==> src/rtl/mux_4x1_arbiter.sv <==
// Round-robin arbiter that owns the select lines of a shared 4x1 mux.
// One requester holds the mux until it releases or until its hold budget
// runs out while others are waiting. All outputs are registered.
module mux_4x1_arbiter #(
    parameter int unsigned HOLD_MAX = 8
) (
    input  logic       gclk,
    input  logic       grst_n,
    input  logic [3:0] req,
    output logic [3:0] gnt,
    output logic       s1,
    output logic       s0,
    output logic       valid
);

    typedef enum logic {IDLE, GRANT} state_t;

    state_t     state, state_nxt;
    logic [1:0] owner, owner_nxt;
    logic [1:0] last, last_nxt;
    logic [7:0] hold_cnt, hold_nxt;
    logic [3:0] gnt_nxt;
    logic [1:0] sel_nxt;
    logic       valid_nxt;

    logic [1:0] win;
    logic [1:0] idx;
    logic       others;
    logic       hold_hit;
    logic       do_grant, do_idle, do_renew, do_inc;

    // Round-robin winner: first requester after `last`; scanning from the far
    // end down lets the nearest hit overwrite. Offset 4 wraps back to `last`.
    always_comb begin
        win = 2'd0;
        idx = 2'd0;
        for (int k = 4; k >= 1; k--) begin
            idx = last + 2'(k);
            if (req[idx]) win = idx;
        end
    end

    // Contention and hold-expiry status for the current owner.
    always_comb begin
        others   = |(req & ~(4'b0001 << owner));
        hold_hit = (hold_cnt == 8'(HOLD_MAX));
    end

    // State register.
    always_ff @(posedge gclk or negedge grst_n) begin
        if (!grst_n) state <= IDLE;
        else         state <= state_nxt;
    end

    // Next-state and action selection; release outranks hold expiry.
    always_comb begin
        state_nxt = state;
        do_grant  = 1'b0;
        do_idle   = 1'b0;
        do_renew  = 1'b0;
        do_inc    = 1'b0;
        case (state)
            IDLE: begin
                if (|req) begin
                    do_grant  = 1'b1;
                    state_nxt = GRANT;
                end
            end
            GRANT: begin
                if (!req[owner]) begin
                    if (others) begin
                        do_grant = 1'b1;
                    end else begin
                        do_idle   = 1'b1;
                        state_nxt = IDLE;
                    end
                end else if (hold_hit) begin
                    if (others) do_grant = 1'b1;
                    else        do_renew = 1'b1;
                end else begin
                    do_inc = 1'b1;
                end
            end
            default: state_nxt = IDLE;
        endcase
    end

    // Next values of the registered outputs and bookkeeping; selects are
    // left alone on idle so the mux keeps routing the last owner.
    always_comb begin
        gnt_nxt   = gnt;
        sel_nxt   = {s1, s0};
        valid_nxt = valid;
        owner_nxt = owner;
        last_nxt  = last;
        hold_nxt  = hold_cnt;
        if (do_grant) begin
            gnt_nxt   = 4'b0001 << win;
            sel_nxt   = win;
            valid_nxt = 1'b1;
            owner_nxt = win;
            last_nxt  = win;
            hold_nxt  = 8'd1;
        end
        if (do_idle) begin
            gnt_nxt   = 4'b0000;
            valid_nxt = 1'b0;
        end
        if (do_renew) hold_nxt = 8'd1;
        if (do_inc)   hold_nxt = hold_cnt + 8'd1;
    end

    // Output and pointer registers; pointer resets to 3 so requester 0 leads.
    always_ff @(posedge gclk or negedge grst_n) begin
        if (!grst_n) begin
            gnt      <= 4'b0000;
            s1       <= 1'b0;
            s0       <= 1'b0;
            valid    <= 1'b0;
            owner    <= 2'd0;
            last     <= 2'd3;
            hold_cnt <= 8'd0;
        end else begin
            gnt      <= gnt_nxt;
            {s1, s0} <= sel_nxt;
            valid    <= valid_nxt;
            owner    <= owner_nxt;
            last     <= last_nxt;
            hold_cnt <= hold_nxt;
        end
    end

endmodule
==> config.mk <==
export PLATFORM = asap7
export DESIGN_NAME = mux_4x1_arbiter
export DESIGN_NICKNAME = d
export VERILOG_FILES = /design/src/rtl/mux_4x1_arbiter.sv
export SDC_FILE = /design/constraint.sdc
export NUM_CORES = 1
export LEC_CHECK = 0
export ABC_AREA = 1
export BUFFER_PORTS_ARGS = -buffer_cell BUFx2_ASAP7_75t_R
export CAP_MARGIN = 0
export CORE_MARGIN = 1
export CORE_UTILIZATION = 50
export CORNER = BC
export DETAILED_ROUTE_END_ITERATION = 8
export PLACE_DENSITY = 0.7
export SYNTH_ARGS = -nofsm -noshare
export SYNTH_HDL_FRONTEND = slang
export SYNTH_SLANG_ARGS = --single-unit
==> constraint.sdc <==
# times in ps, capacitances in fF
create_clock -name gclk -period 252 [get_ports gclk]
set_clock_uncertainty 15 [all_clocks]
set_input_delay 12.6 -clock gclk [delete_from_list [all_inputs] [get_ports gclk]]
set_output_delay 12.6 -clock gclk [all_outputs]
set_load 2 [all_outputs]
==> results of run 1 <==
[flip-flops by register name, indices dropped and copies added (netlist names)]
| register | cells |
|---|---|
| owner | 1 |
| state | 1 |
| last | 2 |
| s1 | 1 |
| gnt | 4 |
| valid | 1 |
| hold_cnt | 8 |
[layer usage]
layer	wire [um]	GRT usage, %	share of wire (%)	up-vias
M7	0	0	0	-
M5	6	1.43	1.8	0
M6	0	0	0	0
M3	159	11.5	48	69
M4	25	1.48	7.6	8
M2	140	14.7	42	783
M1	-	-	-	570
[power groups by stage]
stage,clock [W],combinational [W],sequential [W]
finish,0.0000680,0.000516,0.000171
global route,0.0000718,0.000542,0.000173
CTS,0.0000697,0.000518,0.000170
detailed placement,0,0.000514,0.000174
global placement,0,0.000509,0.000173
floorplan,0,0.000489,0.000166
[cell type report]
| cell class | count | area (um2) | share of cell area [%] |
|---|---|---|---|
| Inverter | 28 | 1.44 | 5.84 |
| Multi-Input combinational cell | 111 | 12.3 | 50.0 |
| Clock buffer | 4 | 0.394 | 1.59 |
| Tie cell | 18 | 0.787 | 3.19 |
| Tap cell | 46 | 1.34 | 5.43 |
| Timing Repair Buffer | 21 | 1.56 | 6.32 |
| Sequential cell | 18 | 6.82 | 27.6 |
[per-stage QoR]
| step | std cells | worst slack, ps |
|---|---|---|
| 2_1_floorplan | 180 | 47.2 |
| 3_3_place_gp | 235 | 36.1 |
| 3_5_place_dp | 235 | 33.0 |
| 4_1_cts | 246 | 31.3 |
| 5_1_grt | 246 | 22.9 |
| 6_report | 246 | 30.9 |
[critical path, stage by stage, from the launching register on]
cell,delay [ps]
DFFASRHQNx1,57
BUFx3,30
NAND2x1,16
OAI21x1,12
NAND2x1,16
NAND2x2,11
INVx4,8
AND3x4,21
NOR2x2,11
OAI21x1,10
[final timing paths]
| kind | startpoint | to | slack, ps | cells after the start |
|---|---|---|---|---|
| worst max-delay path | last[0]$_DFFE_PN1P_ | owner[0]$_DFFE_PN0P_ | 31 | 9 |
| worst min register to register | last[1]$_DFFE_PN1P_ | last[1]$_DFFE_PN1P_ | 29 | 1 |
| worst min-delay path | grst_n | valid$_DFFE_PN0P_ | 2 | 4 |
| max in group asynchronous | grst_n | last[0]$_DFFE_PN1P_ | 186 | 4 |
| worst max register to register | last[0]$_DFFE_PN1P_ | owner[0]$_DFFE_PN0P_ | 31 | 9 |
| min in group gclk | req[0] | state$_DFF_PN0_ | 10 | 4 |
[cells by family after synthesis]
group	share of synthesized area, %
AO/OA/AOI/OAI	22.4
XOR/XNOR	3.73
buffers and inverters	10.6
flip-flops	31.7
other	0.203
AND/OR/NAND/NOR	31.3
[timing repair]
item	4_1_cts	5_1_grt
hold buffers	7	0
setup buffers	0	0
hold endpoints to repair	19	0
[placed cells by master, fill, tap and decap left out, types with 3 or more instances in the layout]
| master | instances |
|---|---|
| DFFASRHQNx1 | 18 |
| NAND2x2 | 3 |
| XOR2x2 | 3 |
| INVx4 | 3 |
| NAND2x1 | 30 |
| NOR2x1 | 11 |
| TIEHIx1 | 18 |
| AND3x1 | 4 |
| AND2x2 | 3 |
| OAI21x1 | 17 |
| AOI21x1 | 13 |
| BUFx2 | 22 |
| INVx2 | 6 |
| INVx1 | 19 |
| NAND3x1 | 4 |
| AO21x1 | 4 |
| NOR2x2 | 4 |
==> summary.md, run 1 <==
| Metric | Value |
|---|---|
| Die height | 8.56 um |
| Worst hold slack | between 2 and 2.5 ps |
| FP Rows | 23 |
| Ys Warns | 1 |
| Residual DRC | 0 |
| Mapped Area | 21.5 um2 |
| CTS tree | built |
| Clk buf depth | 2 |
| Combinational Power Share | between 60% and 70% |
| Antenna cells | 0 |
| Final Hold Vio Count | 0 |
| H-tree depth | 1 |
| Worst EP required | 259 ps |
| Overall power | 0.000755 W |
| Unique masters post-synth | 27 |
| NetSw | 0.000396 W |
| Vias in the first global route | 1385 |
| Max Cap Viol | 0 |
| Slew at the pin closest to its max-slew limit | between 60 and 70 ps |
| Worst Setup Start Kind | flip-flop |
| Layout area overhead | 14.8% |
| Fin util | 61.4% |
| Max IR drop VDD | 7000 uV |
| Via count | 1430 |
| Cell area after placement | 23.8 um2 |
| Power Density | 30600 mW/mm2 |
| Count leader, synth | NAND2x1 |
| Congestion Overflow GR | 0 |
| Seq/Total Area, Yosys | 31.7% |
| Die W | roughly 8.6 um |
| Share of cells above drive strength 1 | 28.0% |
| RSZ-0062 raised after global routing | false |
| #FFs+latches synth | 18 |
| Max_slew headroom | 80.9% |
| Maximum clock frequency | 4520 MHz |
| WS Path Type | flip-flop to flip-flop |
| Initial Util | 53.4% |
| Outcome | completed |
| Pin count of the biggest net entering global routing | 19 |
| Minimum clock period | 221 ps |
| Lkg Pwr | 12.5 nW |
| Final period util | 87.7% |
| Nets | slightly above 200 |
| Clock sink total | 18 |
| Clock slew at reported path FFs | 25 ps |
| Final GP Congestion | 0.504 |
| Clock network fraction of total power | under 10% |
| Crit path DAT | around 230 ps |
| Port Buf Inserts | 12 |
| Post-route design area | roughly 25 um2 |
| Post-synth top flop | DFFASRHQNx1 |
| Final setup fails | 0 |
| Min-Delay Path Class | input port to async pin |
| Drt first pass iters | 2 |
| Tot GR Track Use | under 10% |
| Core ar. | between 40 and 50 um2 |
| Async set-reset flop share out of synthesis | 100% |
| Synthesized area per cell | about 0.13 um2 |
| Clk Latency, worst-skew pair | 34 ps |
| Post-cts gate resize count | 0 |
| Post-route ant nets | 0 |
| Synth area leader | DFFASRHQNx1 |
| Flop pwr share | 22.6% |
| Crit path max fanout | 10 |
| Crit path capture type | flip-flop |
| Sw Share | 52.5% |
| Die ar. | 73.2 um2 |
| Hpwl dp | 267 um |
| Post-synth top area share | 31.7% |
| 1st-iter DRT viols | 16 |
| Commonest cells post-synth | 30 x NAND2x1, 19 x INVx1, 18 x DFFASRHQNx1, 17 x OAI21x1, 13 x AOI21x1 |
| Filler cell count | 222 |
| Setup TNS | 0 ps |
| Pint | approximately 0.00036 W |
| First-pass GRT wire length | ~590 um |
| CTS Root Cell | BUFx2 |
| CTS Buf Count | 3 |
| # IOs | 13 |
| Routed WL per cell | approximately 1.3 um |
| Final Max Tran Viols | 0 |
| Via/cell ratio | 5.81 |
| Cells after Synth | about 160 |
| Final wirelength | between 300 and 400 um |
| Synth top area cells | DFFASRHQNx1 32%, NAND2x1 12%, OAI21x1 9.2%, AOI21x1 7.1%, NOR2x1 4.5% |
Note: power is estimated with default switching activity, not from simulation.
==> run 2, diff against run 1 <==
Settings changed: PLACE_DENSITY 0.7 to default, PLACE_DENSITY_LB_ADDON from default to 0.05.
==> run 2 against run 1 <==
  * Sequential share of layout area unchanged
  * Critical path type unchanged
  * Clock-buffer cell count unchanged
  * Sequential cell count unchanged
  * Total power down 0.49%
  * Fmax down 2.1%
  * Clock power down 0.9%
==> summary.md, run 2 (same netlist as run 1, synthesis figures left out) <==
| Metric | Value |
|---|---|
| Share of cells above drive strength 1 | 28.0% (unchanged) |
| Drt first pass iters | 2 (unchanged) |
| # IOs | 13 (unchanged) |
| Layout area overhead | 14.8% (unchanged) |
| CTS tree | built |
| Crit path max fanout | 7 (-3) |
| Worst R2R Start | last[0]$_DFFE_PN1P_ |
| RSZ-0062 raised after global routing | false |
| Final period util | 89.6% (+1.9 points) |
| Clock sink total | 18 (unchanged) |
| Die W | 8.56 um (unchanged) |
| Initial Util | 53.4% (unchanged) |
| Antenna cells | 0 (unchanged) |
| Core ar. | 40.2 um2 (unchanged) |
| Outcome | completed |
| 1st-iter DRT viols | 24 (+8) |
| Largest stage delay, worst path | 67 ps (+11 ps) |
| Nets | 207 (unchanged) |
| CTS Buf Count | 3 (unchanged) |
| Pin count of the biggest net entering global routing | 19 (unchanged) |
| Maximum clock frequency | 4430 MHz (-2.1%) |
| Worst EP required | 259 ps (about the same) |
| Via count | 1390 (-2.8%) |
| M2 wire length | 148 um (+5.7%) |
| Min-Delay Path Class | input port to async pin |
| Final wirelength | 331 um (unchanged) |
| Clock slew at reported path FFs | 22 ps (-3 ps) |
| First-pass GRT wire length | 573 um (-3.4%) |
| Worst hold slack | 3.86 ps (+1.43 ps) |
| Residual DRC | 0 (unchanged) |
| Tot GR Track Use | 5.88% (-0.10 points) |
| Fin util | 61.4% (unchanged) |
| Setup TNS | 0 ps (unchanged) |
| Max Cap Viol | 0 (unchanged) |
| Beginning of the critical path | last[0]$_DFFE_PN1P_ |
| Critical-path cell list | BUFx3 > NAND2x2 > OAI21x1 > NAND2x1 > NAND2x2 > INVx4 > AND3x4 > NOR2x2 > OAI21x1 |
| Clk Latency, worst-skew pair | 33 ps (about the same) |
| Die height | 8.56 um (unchanged) |
| H-tree depth | 1 (unchanged) |
| Final Hold Vio Count | 0 (unchanged) |
| Max_slew headroom | 80.9% (about the same) |
| Largest regs | hold_cnt (8), gnt (4), last (2) |
| FP Rows | 23 (unchanged) |
| Lkg Pwr | 12.5 nW (unchanged) |
| R2R Path End | owner[0]$_DFFE_PN0P_ |
| Routed WL per cell | 1.35 um (unchanged) |
| CP bufs+invs | 2 (unchanged) |
| Delay-heaviest family, CP | simple AND/OR/NAND/NOR gates |
| Post-route ant nets | 0 (unchanged) |
| M4 wire length | 21 um (-16%) |
| Crit path capture type | flip-flop |
| Filler cell count | 250 (+13%) |
| Congestion Overflow GR | 0 (unchanged) |
| Via/cell ratio | 5.65 (-2.8%) |
| Largest register by flop count | hold_cnt |
| Commonest non-fill, non-tap cells in the layout | 30 x NAND2x1, 22 x BUFx2, 19 x INVx1 |
| Reg2reg path depth | 9 (unchanged) |
| Most common cell after layout, fill and taps aside | NAND2x1 |
| Die ar. | 73.2 um2 (unchanged) |
| Max IR drop VDD | 7100 uV (+1.5%) |
| Port Buf Inserts | 12 (unchanged) |
| Largest register FFs | 8 (unchanged) |
| Crit path max-delay cell type | DFFASRHQNx1 |
| Worst Setup Start Kind | flip-flop |
| Minimum clock period | 226 ps (+4.69 ps) |
| Final setup fails | 0 (unchanged) |
| FF-to-FF setup slack | 26 ps (-5 ps) |
| CTS Root Cell | BUFx2 |
| WS Path Type | flip-flop to flip-flop |
| Slew at the pin closest to its max-slew limit | 61.2 ps (-0.0361 ps) |
| Power Density | 30400 mW/mm2 (-0.49%) |
| Clk buf depth | 2 (unchanged) |
| Hpwl dp | 269 um (+1.0%) |
| Crit path DAT | 232 ps (+5 ps) |
| Final Max Tran Viols | 0 (unchanged) |
| Vias in the first global route | 1275 (-7.9%) |
| WL M3 | 154 um (-3.1%) |
| Final GP Congestion | 0.515 (+2.1%) |
## run 2: worst max-delay path by stage
stage / slack (ps) / cells past startpoint / to
2_1_floorplan: 47 / 8 / gnt[1]$_DFFE_PN0P_
3_3_place_gp: 30 / 9 / owner[0]$_DFFE_PN0P_
4_1_cts: 26 / 9 / last[0]$_DFFE_PN1P_
6_report: 26 / 9 / owner[0]$_DFFE_PN0P_
5_1_grt: 18 / 9 / last[0]$_DFFE_PN1P_
3_5_place_dp: 28 / 9 / last[0]$_DFFE_PN1P_
## run 2: per-layer routing
metal | GRT usage (%) | share of wire (%) | vias up
M7 | 0 | 0 | -
M6 | 0 | 0 | 0
M5 | 1.83 | 2.1 | 0
M4 | 1.53 | 6.3 | 8
M3 | 10.4 | 47 | 41
M2 | 15.1 | 45 | 771
M1 | - | - | 570
## run 2: timing repair
item / 4_1_cts / 5_1_grt
endpoints found under the hold margin: 19 / 0
setup buffers: 0 / 0
gates resized for setup: 0 / 0
hold buffers: 7 / 0
## run 2: power by group
group | switching, W | internal, W | total, W
sequential | 0.0000394 | 0.000135 | 0.000174
combinational | 0.000319 | 0.000190 | 0.000509
clock | 0.0000335 | 0.0000339 | 0.0000674
total | 0.000392 | 0.000359 | 0.000751
## run 2: layout make-up
| type | count | area, um2 | area share [%] |
|---|---|---|---|
| multi-input combinational | 111 | 12.3 | 50.0 |
| sequential | 18 | 6.82 | 27.6 |
| timing repair buffer | 21 | 1.56 | 6.32 |
| inverter | 28 | 1.44 | 5.84 |
| tap | 46 | 1.34 | 5.43 |
| tie | 18 | 0.787 | 3.19 |
| clock buffer | 4 | 0.394 | 1.59 |
## run 2: tightest hold or removal path, cell delays in order
cell,delay [ps]
BUFx2,10
BUFx2,12
BUFx2,12
BUFx2,32
## run 2: through the flow
step	total power, W	cell area, um2	cells	setup slack (ps)
6_report	0.000751	24.7	246	26.2
4_1_cts	0.000758	24.7	246	25.9
2_1_floorplan	0.000655	22.2	180	47.2
3_3_place_gp	0.000683	23.8	235	29.6
3_5_place_dp	0.000688	23.8	235	27.6
5_1_grt	0.000787	24.7	246	17.6
